`config.mk`:
```
export PLATFORM = ihp-sg13g2
export DESIGN_NAME = alu_iterative
export DESIGN_NICKNAME = d
export VERILOG_FILES = /design/src/rtl/alu_pkg.sv /design/src/rtl/alu_single_cycle.sv /design/src/rtl/alu_iterative.sv
export SDC_FILE = /design/constraint.sdc
export NUM_CORES = 1
export LEC_CHECK = 0
export ABC_AREA = 0
export BUFFER_PORTS_ARGS = -buffer_cell sg13g2_buf_4
export CAP_MARGIN = 20
export CORE_MARGIN = 24
export CORE_UTILIZATION = 55
export DETAILED_ROUTE_END_ITERATION = 6
export PLACE_DENSITY_LB_ADDON = 0.08
export SLEW_MARGIN = 40
export SYNTH_ARGS = -nofsm -noshare
export SYNTH_HDL_FRONTEND = slang
export SYNTH_SLANG_ARGS = --single-unit
export TNS_END_PERCENT = 10
```
`constraint.sdc`:
```
create_clock -name clk -period 3.5 [get_ports clk]
set_clock_uncertainty 0.15 [all_clocks]
set_input_delay 0.7 -clock clk [delete_from_list [all_inputs] [get_ports clk]]
set_output_delay 0.7 -clock clk [all_outputs]
set_load 0.01 [all_outputs]
```
`src/rtl/alu_pkg.sv`:
```
// alu_pkg: shared definitions for the ALU execution path.
//   aluop_t     - 4-bit operation code driven by the controller on aluop
//   alu_state_t - state of the iterative ALU sequencer (visible on dbg_state)
//   XLEN_DEF    - default operand/result width
//   is_shift()  - true for SLL/SRL/SRA, the ops that iterate one bit per cycle
package alu_pkg;

    localparam int XLEN_DEF = 32;

    typedef enum logic [3:0] {
        OP_ADD  = 4'b0000,
        OP_SUB  = 4'b0001,
        OP_SLT  = 4'b0011,
        OP_SLTU = 4'b0100,
        OP_XOR  = 4'b0101,
        OP_SLL  = 4'b0110,
        OP_SRL  = 4'b0111,
        OP_SRA  = 4'b1000,
        OP_OR   = 4'b1001,
        OP_AND  = 4'b1010
    } aluop_t;

    typedef enum logic [1:0] {
        S_IDLE  = 2'd0,
        S_SHIFT = 2'd1,
        S_DONE  = 2'd2
    } alu_state_t;

    function automatic logic is_shift(input logic [3:0] op);
        return (op == OP_SLL) || (op == OP_SRL) || (op == OP_SRA);
    endfunction

endpackage

```
`src/rtl/alu_single_cycle.sv`:
```
// alu_single_cycle: combinational ADD/SUB/SLT/SLTU/XOR/OR/AND.
//   i_op     - operation code; shifts and undefined codes yield 0
//   i_opa    - first operand (rs1)
//   i_opb    - second operand (rs2)
//   o_result - result, valid in the same cycle
module alu_single_cycle
    import alu_pkg::*;
#(
    parameter int XLEN = XLEN_DEF
) (
    input  logic [3:0]      i_op,
    input  logic [XLEN-1:0] i_opa,
    input  logic [XLEN-1:0] i_opb,
    output logic [XLEN-1:0] o_result
);

    always_comb begin
        o_result = '0;
        case (i_op)
            OP_ADD:  o_result = i_opa + i_opb;
            OP_SUB:  o_result = i_opa - i_opb;
            OP_SLT:  o_result = {{(XLEN-1){1'b0}}, ($signed(i_opa) < $signed(i_opb))};
            OP_SLTU: o_result = {{(XLEN-1){1'b0}}, (i_opa < i_opb)};
            OP_XOR:  o_result = i_opa ^ i_opb;
            OP_OR:   o_result = i_opa | i_opb;
            OP_AND:  o_result = i_opa & i_opb;
            default: o_result = '0;
        endcase
    end

endmodule

```
`src/rtl/alu_iterative.sv`:
```
// alu_iterative: R-type execution unit. Single-cycle logic/arith/compare ops,
// shifts iterate one bit per cycle. Result is returned with rd and a
// register-file write enable.
//   clk, rst            - clock; asynchronous active-high reset
//   in_valid / in_ready - request handshake
//   aluop, rf_en, rd    - decoded op, writeback enable, destination register
//   opa, opb            - operands; shift amount is opb[SHAMT_W-1:0]
//   out_valid/out_ready - result handshake
//   out_result, out_rd, out_we - registered result, rd, rf_en && rd != 0
//   busy                - sequencer not idle
//   dbg_state           - current sequencer state
//
// Handshake: a transfer happens on a rising edge where valid && ready are
// both high. A producer holds valid and its payload stable until that edge;
// ready may depend combinationally on the consumer's own ready (in_ready
// follows out_ready while a result is waiting, enabling back-to-back ops).
module alu_iterative
    import alu_pkg::*;
#(
    parameter int XLEN    = XLEN_DEF,
    parameter int SHAMT_W = $clog2(XLEN)
) (
    input  logic             clk,
    input  logic             rst,
    input  logic             in_valid,
    output logic             in_ready,
    input  logic [3:0]       aluop,
    input  logic             rf_en,
    input  logic [4:0]       rd,
    input  logic [XLEN-1:0]  opa,
    input  logic [XLEN-1:0]  opb,
    output logic             out_valid,
    input  logic             out_ready,
    output logic [XLEN-1:0]  out_result,
    output logic [4:0]       out_rd,
    output logic             out_we,
    output logic             busy,
    output alu_state_t       dbg_state
);

    alu_state_t        r_state;
    aluop_t            r_op;
    logic [SHAMT_W-1:0] r_cnt;
    logic [XLEN-1:0]   r_result;
    logic [4:0]        r_out_rd;
    logic              r_out_we;
    logic              r_out_valid;

    logic              w_accept;
    logic              w_is_shift;
    logic [SHAMT_W-1:0] w_shamt;
    logic [XLEN-1:0]   w_alu_result;
    logic [XLEN-1:0]   w_shift_next;

    assign in_ready   = (r_state == S_IDLE) || ((r_state == S_DONE) && out_ready);
    assign w_accept   = in_valid && in_ready;
    assign w_is_shift = is_shift(aluop);
    assign w_shamt    = opb[SHAMT_W-1:0];

    alu_single_cycle #(.XLEN(XLEN)) u_single (
        .i_op     (aluop),
        .i_opa    (opa),
        .i_opb    (opb),
        .o_result (w_alu_result)
    );

    // While shifting, r_result doubles as the shift register; out_valid is
    // low so its intermediate values are never consumed.
    always_comb begin
        w_shift_next = r_result;
        case (r_op)
            OP_SLL:  w_shift_next = {r_result[XLEN-2:0], 1'b0};
            OP_SRL:  w_shift_next = {1'b0, r_result[XLEN-1:1]};
            OP_SRA:  w_shift_next = {r_result[XLEN-1], r_result[XLEN-1:1]};
            default: w_shift_next = r_result;
        endcase
    end

    always_ff @(posedge clk or posedge rst) begin
        if (rst) begin
            r_state     <= S_IDLE;
            r_op        <= OP_ADD;
            r_cnt       <= '0;
            r_result    <= '0;
            r_out_rd    <= '0;
            r_out_we    <= 1'b0;
            r_out_valid <= 1'b0;
        end else begin
            case (r_state)
                S_IDLE, S_DONE: begin
                    if (w_accept) begin
                        r_out_rd <= rd;
                        r_out_we <= rf_en && (rd != 5'd0);
                        if (w_is_shift && (w_shamt != '0)) begin
                            r_result    <= opa;
                            r_cnt       <= w_shamt;
                            r_op        <= aluop_t'(aluop);
                            r_out_valid <= 1'b0;
                            r_state     <= S_SHIFT;
                        end else begin
                            // A zero-distance shift is just opa.
                            r_result    <= w_is_shift ? opa : w_alu_result;
                            r_out_valid <= 1'b1;
                            r_state     <= S_DONE;
                        end
                    end else if ((r_state == S_DONE) && out_ready) begin
                        r_out_valid <= 1'b0;
                        r_state     <= S_IDLE;
                    end
                end
                S_SHIFT: begin
                    r_result <= w_shift_next;
                    r_cnt    <= r_cnt - SHAMT_W'(1);
                    if (r_cnt == SHAMT_W'(1)) begin
                        r_out_valid <= 1'b1;
                        r_state     <= S_DONE;
                    end
                end
                default: begin
                    r_out_valid <= 1'b0;
                    r_state     <= S_IDLE;
                end
            endcase
        end
    end

    assign out_valid  = r_out_valid;
    assign out_result = r_result;
    assign out_rd     = r_out_rd;
    assign out_we     = r_out_we;
    assign busy       = (r_state != S_IDLE);
    assign dbg_state  = r_state;

endmodule

```
**Yosys cells after proc, flatten, opt, wreduce, memory -nomap -nowiden**

Cells that the tools add are included.

- Equal/unequal tests: 22
- Muxes and demuxes: 19
- Order comparisons: 2
- $add $sub $neg: 3
- Reduce and logical (&&, ||, !) cells: 20
- Bitwise logic cells: 3

Operator list:

| kind | count |
|---|---|
| $pmux 32 s7 | 1 |
| $mux 32 | 3 |
| $pmux 32 s3 | 1 |
| $lt 32x32->1 | 2 |
| $pmux 32 s2 | 1 |
| $add 32x32->32 | 1 |
| $and 32x32->32 | 1 |
| $or 32x32->32 | 1 |
| $sub 32x32->32 | 1 |
| $xor 32x32->32 | 1 |
| $eq 4x3->1 const B | 6 |
| $eq 4x4->1 const B | 4 |
| $mux 5 | 2 |
| $pmux 5 s2 | 1 |
| $reduce_bool 5->1 | 2 |
| $reduce_and 3->1 | 3 |
| $mux 2 | 4 |
| $ne 2x2->1 const B | 4 |
| $ne 3x3->1 const B | 2 |
| $eq 5x1->1 const B | 1 |
| $sub 5x1->5 const B | 1 |
| $eq 4x1->1 const B | 1 |
| $eq 4x2->1 const B | 1 |
| $logic_and 1x1->1 | 4 |
| other kinds (13) | 20 |

- Output and inout bits: 43
- Word-level logic and storage cells: 77
- Bits in registers: 50

**Logic depth before layout (Yosys ltp)**

Gate-level depths: netlist of the first run.

- Word-level depth: 7
- Gate-level depth with buffers: 16
- Gate-level depth less buffers: 13

**Modules after synthesis**

A second synthesis of the first run with hierarchy kept.

- Cell total of the unflattened synthesis: 1103
- Area, all modules: 13543.0 um^2

By module, submodules not included:

| module | area each (um^2) | seq. area each (um^2) | cells each | times used |
|---|---|---|---|---|
| alu_single_cycle | 7733.4 | 0.0 | 833 | 1 |
| alu_iterative | 5809.6 | 2400.5 | 270 | 1 |

**Least setup slack after synthesis of the first run**

No wires, ideal clock.

- Path kind: in2reg
- From: input port opb[1]
- To: register r_result[21], in the netlist out_result[21]
- Data arrival time: 2.576 ns
- Library setup time: 0.139 ns
- Path slack: 0.636 ns
- Stages on the path: 16
- Path buffers: 3
- Path through: buf_4 nor2_1 nor4_2 o21ai_1 a221oi_1 buf_4 a221oi_1 a22oi_1 a21o_1 buf_1 o21ai_1 nand3_1 nand3_1 a221oi_1 mux2_1 a221oi_1

- Word-level cells in the longest chain between the ends: 6
- Elaborated cells on any way between the ends: 9

RTL lines:

| item | line | source |
|---|---|---|
| start, declared | alu_iterative.sv:31 | `input logic [XLEN-1:0] opb,` |
| $sub 32x32->32 / $add 32x32->32 (equally long branches) | alu_single_cycle.sv:21, alu_single_cycle.sv:20 |  |
| $pmux 32 s7 | alu_single_cycle.sv:19 | `case (i_op)` |
| $mux 32 | alu_iterative.sv:102 | `r_result <= w_is_shift ? opa : w_alu_result;` |
| $mux 32 (*) | alu_iterative.sv:94 | `if (w_is_shift && (w_shamt != '0)) begin` |
| $mux 32 (*) | alu_iterative.sv:91 | `if (w_accept) begin` |
| $pmux 32 s2 (*) | alu_iterative.sv:89 | `case (r_state)` |
| end signal, assigned | alu_iterative.sv:95 | `r_result <= opa;` |
| end signal, assigned | alu_iterative.sv:102 |  |
| end signal, assigned | alu_iterative.sv:112 | `r_result <= w_shift_next;` |
| end, declared | alu_iterative.sv:44 | `logic [XLEN-1:0] r_result;` |

Every way passes the cells marked *; elsewhere a longest branch is shown, timed or not. The select of a mux whose other input is x is not followed.
A chain may end at the register's enable or synchronous reset.

**Worst setup path in the final report of the first run**

- From: input port opb[3]
- To: register r_result[30], in the netlist out_result[30]

Same word-level chain as after synthesis.

==> flow_metrics.env, run 1 <==
export IMPL_gp_congestion=0.564
export IMPL_antenna_found_initial=0
export IMPL_worst_path_max_fanout=6
export IMPL_netlist_instances=1203
export IMPL_cts_buffers=9
export IMPL_cts_path_max_buffers=2
export IMPL_ctsHoldBuffers=0
export IMPL_cp_required_ns=3.40
export IMPL_fin_nets=1400
export IMPL_synth_area_per_cell_um2=11.2
export IMPL_routed_wl_um=35700
export IMPL_yosys_area_top_type="dfrbpq_1"
export IMPL_worstMarginPinSlew_ns=0.694
export IMPL_netlist_area_leader_share=0.178
export IMPL_overflow=0
export IMPL_die_y_um=204
export IMPL_tritoncts="done"
export IMPL_p_per_area_nw_per_um2=161
export IMPL_grt_pass1_wl_um=55500
export IMPL_h_tree_depth=3
export IMPL_synthTopCellsByCount="225 x o21ai_1, 119 x nand2_1, 115 x a21oi_1"
export IMPL_wire_per_inst_um=26.9
export IMPL_core_area_um2=23600
export IMPL_seq_area_frac_synth=0.178
export IMPL_hold_violations=0
export IMPL_area_growth_pct=11.1
export IMPL_vias=8881
export IMPL_fin_setup_tns_ns=0
export IMPL_leakage_uw=0.608
export IMPL_cp_data_arrival_time_ns=3.05
export IMPL_slowest_stage="a221oi_1"
export IMPL_end_kind="flip-flop"
export IMPL_worst_setup_path_type="input port to flip-flop"
export IMPL_first_pass_iters=5
export IMPL_grt_pass1_vias=8621
export IMPL_path_clk_slew_ns=0.03
export IMPL_synth_cell_types=38
export IMPL_yosys_top_cells_area="dfrbpq_1 18%, o21ai_1 15%, a21oi_1 7.8%"
export IMPL_hp_class="flip-flop to flip-flop"
export IMPL_cts_sinks=49
export IMPL_io_pins=121
export IMPL_start_util=0.570
export IMPL_vdd_drop_max_mv=5.04
export IMPL_numPortBuffers=120
export IMPL_path_cells="buf_4, nor2_1, nor4_2, o21ai_1, a221oi_1, a221oi_1, a22oi_1, a221oi_1, nor2_2, a221oi_1, nor2_2, mux2_1, a221oi_1, a221oi_1"
export IMPL_grt_usage=0.112
export IMPL_routed_via_density=6.69
export IMPL_drive_above_1_share=0.109
export IMPL_grt_max_degree=9
export IMPL_nWellTaps=0
export IMPL_cts_resized=0
export IMPL_fp_row_count=40
export IMPL_max_stage_delay_ns=0.30
export IMPL_period_needed_ns=3.15
export IMPL_synthFlopType="dfrbpq_1"
export IMPL_syn_nets=1281
export IMPL_cts_root_buf="buf_8"
export IMPL_die_area_um2=41800
export IMPL_timing_hold_ws_ns=0.149
export IMPL_netlist_area_um2=13500
export IMPL_drv_fanout=0
export IMPL_rsz0062_at_grt="no"
export IMPL_cts_setup_buffers=0
export IMPL_crit_path_start_kind="input port"
export IMPL_drtIter0Drc=739
export IMPL_n_antenna_cell=0
export IMPL_maxSlewViolCount=0
export IMPL_synth_most_common_cell="o21ai_1"
export IMPL_yosys_warnings=1
export IMPL_ys_ff_latch=49
export IMPL_clkLatencyLatePin_ns=0.18
export IMPL_fmax_ghz=0.317
export IMPL_ant_nets=0
export IMPL_outcome="finished clean"
export IMPL_setup_violations=0
export IMPL_path_common_cell="a221oi_1"
export IMPL_dp_hpwl_um=29700
export IMPL_finalCritPeriodShare=0.900
export IMPL_relSlewSlack=0.723
export IMPL_drv_cap=0
export IMPL_die_width_um=204
export IMPL_drt_drc_violations_left=0
## metal layers
layer | routed length, um | up-vias | global-route usage
Metal1 | - | 4475 | -
Metal2 | 16300 | 4098 | 0.259
Metal3 | 17500 | 306 | 0.194
Metal4 | 1830 | 2 | 0
Metal5 | 3 | - | 0
## sequential cells by signal, summed over array words and instances, names as in the netlist
name        flops
dbg_state       1
r_cnt           5
out_result     32
r_op            4
out_we          1
out_rd          5
out_valid       1
## worst paths after layout
kind | endpoint | depth (start not counted) | from | slack [ns]
setup / recovery | out_result[30] | 14 | opb[3] | 0.35
hold / removal | out_we | 2 | out_we | 0.15
setup reg to reg | out_result[29] | 10 | r_op[3] | 1.23
hold reg to reg | out_we | 2 | out_we | 0.15
max in group asynchronous | r_cnt[3] | 5 | rst | 1.79
min in group asynchronous | out_result[28] | 2 | rst | 0.73
## metrics by stage
step	instance area, um2	cells	util	worst slack (ns)	power (uW)
finish	14900	1327	0.634	0.349	2400
global route	14900	1327	0.634	0.228	2550
CTS	14900	1327	0.634	0.373	2400
detailed placement	14700	1311	0.623	0.187	2060
global placement	14700	1311	0.623	0.269	2050
floorplan	13500	1203	-	0.636	1700
## kinds of logic after synthesis
kind of cell / count (synthesis) / share of synthesized area
compound gates: 445 / 0.326
simple gates: 437 / 0.275
buf+inv: 192 / 0.127
xor+xnor: 54 / 0.0583
flops: 49 / 0.178
mux: 26 / 0.0352
## area by class of cell
| type | count | area, um2 |
|---|---|---|
| timing repair buffer | 231 | 2550 |
| clock inverter | 7 | 38.1 |
| multi-input combinational | 962 | 9340 |
| clock buffer | 9 | 212 |
| sequential | 49 | 2400 |
| inverter | 69 | 406 |
| fill | 1398 | 8640 |
## where the power goes
group | switching, uW | internal, uW
sequential | 95.0 | 965
clock | 137 | 195
combinational | 553 | 458
total | 785 | 1620
## layout by cell type, fill, tap and decap left out, types with 13 or more instances in the layout
cell	n
a221oi_1	34
a21o_1	13
inv_1	74
nor2_1	98
nand3_1	46
nand2b_1	29
nor2b_1	25
nor3_1	38
dfrbpq_1	49
nand2_1	119
or2_1	18
a22oi_1	56
o21ai_1	225
buf_4	120
xor2_1	22
buf_1	110
and2_1	22
xnor2_1	32
a21oi_1	115
mux2_1	25
## critical path: cells and delay by family
| family | cells | cell delay, ns |
|---|---|---|
| AOI/OAI and AO/OA | 8 | 1.43 |
| and+or+nand+nor | 4 | 0.61 |
| muxes | 1 | 0.20 |
| buffers and inverters | 1 | 0.12 |
Power figures use the tool's default switching activity.
==> inputs of run 2 (changes only) <==
--- a/config.mk
+++ b/config.mk
@@ -8,11 +8,13 @@
 export ABC_AREA = 0
 export BUFFER_PORTS_ARGS = -buffer_cell sg13g2_buf_4
 export CAP_MARGIN = 20
-export CORE_MARGIN = 24
-export CORE_UTILIZATION = 55
+export CELL_PAD_IN_SITES_DETAIL_PLACEMENT = 0
+export CELL_PAD_IN_SITES_GLOBAL_PLACEMENT = 1
+export CORE_MARGIN = 20
+export CORE_UTILIZATION = 45
 export DETAILED_ROUTE_END_ITERATION = 6
 export PLACE_DENSITY_LB_ADDON = 0.08
-export SLEW_MARGIN = 40
+export SLEW_MARGIN = 20
 export SYNTH_ARGS = -nofsm -noshare
 export SYNTH_HDL_FRONTEND = slang
 export SYNTH_SLANG_ARGS = --single-unit
==> run 2 against run 1 <==
Compared with the run above:
- sequential share of layout area barely moved
- clock power rose by 2%
- critical path type unchanged
- fmax fell by 0.85%
- largest cell class unchanged
- utilization fell by 12 points
==> flow_metrics.env, run 2 (same netlist as run 1, synthesis figures left out) <==
export IMPL_wl_metal4_um=1390
export IMPL_cts_resized=0
export IMPL_cts_sinks=49
export IMPL_wl_metal2_um=17200
export IMPL_cts_root_buf="buf_8"
export IMPL_swShare=0.330
export IMPL_start_util=0.459
export IMPL_r2r_slack_ns=1.54
export IMPL_p_comb_frac=0.421
export IMPL_die_area_um2=45300
export IMPL_top_layer="Metal4"
export IMPL_maxSlewViolCount=0
export IMPL_die_width_um=213
export IMPL_p_int_uw=1620
export IMPL_layout_commonest_cell="o21ai_1"
export IMPL_grt_pass1_vias=8776
export IMPL_fin_nets=1403
export IMPL_timing_hold_ws_ns=0.142
export IMPL_area_growth_pct=11.3
export IMPL_drv_fanout=0
export IMPL_first_pass_iters=5
export IMPL_hp_class="flip-flop to flip-flop"
export IMPL_h_tree_depth=3
export IMPL_r2r_start="out_valid"
export IMPL_pwr_share_clk=0.140
export IMPL_vias=8817
export IMPL_crit_path_start_kind="input port"
export IMPL_vdd_drop_max_mv=6.95
export IMPL_setup_violations=0
export IMPL_max_stage_delay_ns=0.30
export IMPL_antenna_found_initial=0
export IMPL_drt_drc_violations_left=0
export IMPL_timing_rr_end="out_result[26]"
export IMPL_crit_family="compound AO/OA/AOI/OAI gates"
export IMPL_drive_above_1_share=0.109
export IMPL_fin_setup_tns_ns=0
export IMPL_largest_reg_flops=32
export IMPL_die_y_um=213
export IMPL_path_common_cell="a221oi_1"
export IMPL_cp_depth=14
export IMPL_path_cells="buf_4, nor2_1, nor4_2, o21ai_1, a221oi_1, a221oi_1, a22oi_1, a221oi_1, nor2_2, a221oi_1, nor2_2, mux2_1, a221oi_1, a221oi_1"
export IMPL_worst_setup_path_type="input port to flip-flop"
export IMPL_cts_buffers=9
export IMPL_grt_max_degree=9
export IMPL_gp_congestion=0.539
export IMPL_critPathLaunch="opb[3]"
export IMPL_path_clk_slew_ns=0.03
export IMPL_crit_path_end="out_result[30]"
export IMPL_cp_num_buf_inv=1
export IMPL_ctsHoldBuffers=0
export IMPL_cp_data_arrival_time_ns=3.07
export IMPL_leakage_uw=0.945
export IMPL_end_kind="flip-flop"
export IMPL_period_needed_ns=3.18
export IMPL_cts_path_max_buffers=2
export IMPL_grt_usage=0.110
export IMPL_rr_worst_depth=9
export IMPL_layout_common_cells="225 x o21ai_1, 120 x buf_4, 119 x nand2_1"
export IMPL_slowest_stage="a221oi_1"
export IMPL_nWellTaps=0
export IMPL_p_switching_uw=796
export IMPL_routed_wl_um=37500
export IMPL_drtIter0Drc=463
export IMPL_wl_metal3_um=18900
export IMPL_fill_cells=1936
export IMPL_numPortBuffers=120
export IMPL_finalCritPeriodShare=0.908
export IMPL_n_antenna_cell=0
export IMPL_rsz0062_at_grt="no"
export IMPL_relSlewSlack=0.804
export IMPL_wire_per_inst_um=28.2
export IMPL_clkLatencyLatePin_ns=0.18
export IMPL_seq_power_share=0.439
export IMPL_fp_row_count=45
export IMPL_p_per_area_nw_per_um2=161
export IMPL_drv_cap=0
export IMPL_core_area_um2=29300
export IMPL_cts_setup_buffers=0
export IMPL_cp_required_ns=3.39
export IMPL_tritoncts="done"
export IMPL_dp_hpwl_um=31000
export IMPL_worstMarginPinSlew_ns=0.493
export IMPL_fmax_ghz=0.315
export IMPL_outcome="finished clean"
export IMPL_ant_nets=0
export IMPL_grt_pass1_wl_um=58000
export IMPL_hold_violations=0
export IMPL_overflow=0
export IMPL_io_pins=121
export IMPL_routed_via_density=6.63
export IMPL_worst_path_max_fanout=6
[run 2: through the flow]
step                      power [uW]  area [um2]  worst slack (ns)  std cells  utilization
after floorplan                 1700       13500             0.636       1203            -
after global placement          2070       14700             0.209       1314        0.502
after detailed placement        2070       14700             0.151       1314        0.502
after CTS                       2420       15000             0.334       1330        0.511
after global routing            2570       15000             0.102       1330        0.511
final                           2410       15000             0.322       1330        0.511
[run 2: cell type report]
cell class	instances	area (um2)	area share
flip-flops and latches	49	2400	0.160
inverters	69	406	0.0272
repair buffers	234	2570	0.172
clock inverters	7	38.1	0.00255
clock buffers	9	212	0.0142
multi-input cells	962	9340	0.624
[run 2: worst min path at each step]
stage / from / end / slack (ns) / depth (start not counted)
global placement: out_we / out_we / 0.13 / 2
CTS: out_we / out_we / 0.14 / 2
global route: out_we / out_we / 0.15 / 2
floorplan: r_cnt[3] / r_cnt[3] / 0.13 / 2
finish: out_we / out_we / 0.14 / 2
detailed placement: out_we / out_we / 0.14 / 2
[run 2: power groups by stage]
stage	combinational, uW	sequential (uW)	clock [uW]
final	1020	1060	338
after detailed placement	1010	1070	0
after global routing	1120	1080	366
after floorplan	646	1060	0
after global placement	1000	1070	0
after CTS	1010	1060	343
[run 2: worst min-delay path, delay by kind of cell, from the launching register on]
kind,cells,cell delay [ns]
compound gates,1,0.04
flops,1,0.18
simple gates,1,0.04
[run 2: routing by layer]
| metal | vias to the layer above | global-route usage |
|---|---|---|
| Metal5 | - | 0 |
| Metal2 | 4109 | 0.250 |
| Metal3 | 228 | 0.192 |
| Metal1 | 4480 | - |
| Metal4 | 0 | 0.00187 |
==> inputs of run 3 (changes only) <==
==> constraint.sdc (replaced) <==
create_clock -name clk -period 3.45 [get_ports clk]
set_clock_uncertainty 0.15 [all_clocks]
set_input_delay 0.69 -clock clk [delete_from_list [all_inputs] [get_ports clk]]
set_output_delay 0.69 -clock clk [all_outputs]
set_load 0.01 [all_outputs]
==> run 3 against run 2 <==
Compared with the run above:
- die area stayed put
- cell count up 0.15%
- routed wire length grew 0.46%
- design area grew 0.23%
- combinational power barely moved
==> flow_metrics.env, run 3 (same netlist as run 1, synthesis figures left out) <==
export IMPL_dp_hpwl_um=31300
export IMPL_relSlewSlack=0.721
export IMPL_fmax_ghz=0.319
export IMPL_finalCritPeriodShare=0.908
export IMPL_cts_root_buf="buf_8"
export IMPL_routed_wl_um=37700
export IMPL_grt_max_degree=9
export IMPL_grt_pass1_vias=8759
export IMPL_n_antenna_cell=0
export IMPL_rsz0062_at_grt="no"
export IMPL_fp_row_count=45
export IMPL_dp_cells=1316
export IMPL_critPathLaunch="opb[3]"
export IMPL_drt_drc_violations_left=0
export IMPL_layout_common_cells="225 x o21ai_1, 120 x buf_4, 119 x nand2_1"
export IMPL_die_area_um2=45300
export IMPL_min_from="out_we"
export IMPL_crit_path_start_kind="input port"
export IMPL_cts_path_max_buffers=2
export IMPL_h_tree_depth=3
export IMPL_cts_resized=0
export IMPL_fin_nets=1405
export IMPL_gp_congestion=0.541
export IMPL_area_growth_pct=11.5
export IMPL_die_width_um=213
export IMPL_cts_sinks=49
export IMPL_largest_reg_flops=32
export IMPL_first_pass_iters=5
export IMPL_overflow=0
export IMPL_period_needed_ns=3.13
export IMPL_drv_cap=0
export IMPL_ant_nets=0
export IMPL_nWellTaps=0
export IMPL_whs_path_depth=2
export IMPL_drv_fanout=0
export IMPL_finalNonFillerCells=1332
export IMPL_maxSlewViolCount=0
export IMPL_r2r_slack_ns=1.21
export IMPL_outcome="finished clean"
export IMPL_hp_class="flip-flop to flip-flop"
export IMPL_hold_violations=0
export IMPL_fill_cells=1884
export IMPL_setup_ws_ns=0.318
export IMPL_vdd_drop_max_mv=3.11
export IMPL_numPortBuffers=120
export IMPL_vias=8682
export IMPL_path_clk_slew_ns=0.03
export IMPL_r2r_start="r_op[3]"
export IMPL_rr_worst_depth=9
export IMPL_drive_above_1_share=0.111
export IMPL_setup_violations=0
export IMPL_leakage_uw=0.953
export IMPL_p_per_area_nw_per_um2=164
export IMPL_drtIter0Drc=596
export IMPL_layout_commonest_cell="o21ai_1"
export IMPL_timing_rr_end="out_result[26]"
export IMPL_end_kind="flip-flop"
export IMPL_timing_hold_ws_ns=0.153
export IMPL_cp_required_ns=3.34
export IMPL_clkLatencyLatePin_ns=0.18
export IMPL_grt_pass1_wl_um=58300
export IMPL_place_ws_ns=0.173
export IMPL_power_uw=2450
export IMPL_worstMarginPinSlew_ns=0.699
export IMPL_worst_path_max_fanout=6
export IMPL_routed_via_density=6.52
export IMPL_tritoncts="done"
export IMPL_antenna_found_initial=0
export IMPL_cts_buffers=9
export IMPL_die_y_um=213
export IMPL_grt_usage=0.110
export IMPL_fin_setup_tns_ns=0
export IMPL_min_to="out_we"
export IMPL_worst_setup_path_type="input port to flip-flop"
export IMPL_cp_data_arrival_time_ns=3.03
export IMPL_wire_per_inst_um=28.3
export IMPL_io_pins=121
export IMPL_start_util=0.459
export IMPL_ctsHoldBuffers=0
export IMPL_cts_setup_buffers=0
export IMPL_core_area_um2=29300
==> run 3: cell types whose count changed in the layout (fill, tap and decap cells not counted), sizes merged <==
cell,change
buf,+2
==> run 3: critical path, cell delays in order <==
cell and delay, ns:
buf_4 0.12, nor2_1 0.07, nor4_2 0.25, o21ai_1 0.12, a221oi_1 0.30, a221oi_1 0.22
a22oi_1 0.16, a221oi_1 0.22, nor2_2 0.16, a221oi_1 0.14, nor2_2 0.16, mux2_1 0.19
a221oi_1 0.16, a221oi_1 0.06
==> run 3: metrics by stage <==
step / util / cell area, um2
floorplan: - / 13500
global placement: 0.503 / 14700
detailed placement: 0.503 / 14700
CTS: 0.512 / 15000
global route: 0.512 / 15000
finish: 0.512 / 15000
==> run 3: worst max path at each step <==
stage               slack (ns)        endpoint  cells past startpoint
floorplan                 0.60  out_result[21]                     16
global placement          0.21  out_result[23]                     14
detailed placement        0.17  out_result[30]                     14
CTS                       0.35  out_result[30]                     14
global route              0.08  out_result[31]                     15
finish                    0.32  out_result[30]                     14
==> run 3: area by class of cell <==
type,instances,area [um2],share of cell area
sequential,49,2400,0.160
multi-input combinational,962,9340,0.622
clock inverter,7,38.1,0.00254
clock buffer,9,212,0.0142
timing repair buffer,236,2610,0.174
inverter,69,406,0.0271
==> run 3: per-layer routing <==
metal / vias up / track usage / part of all wire / wire (um)
Metal5: - / 0 / 0.00040 / 15
Metal4: 3 / 0.0000986 / 0.035 / 1320
Metal3: 231 / 0.194 / 0.49 / 18600
Metal2: 3966 / 0.253 / 0.47 / 17700
Metal1: 4482 / - / - / -
==> run 3: power breakdown <==
group | switching [uW] | internal, uW
combinational | 567 | 465
sequential | 98.9 | 978
clock | 146 | 198
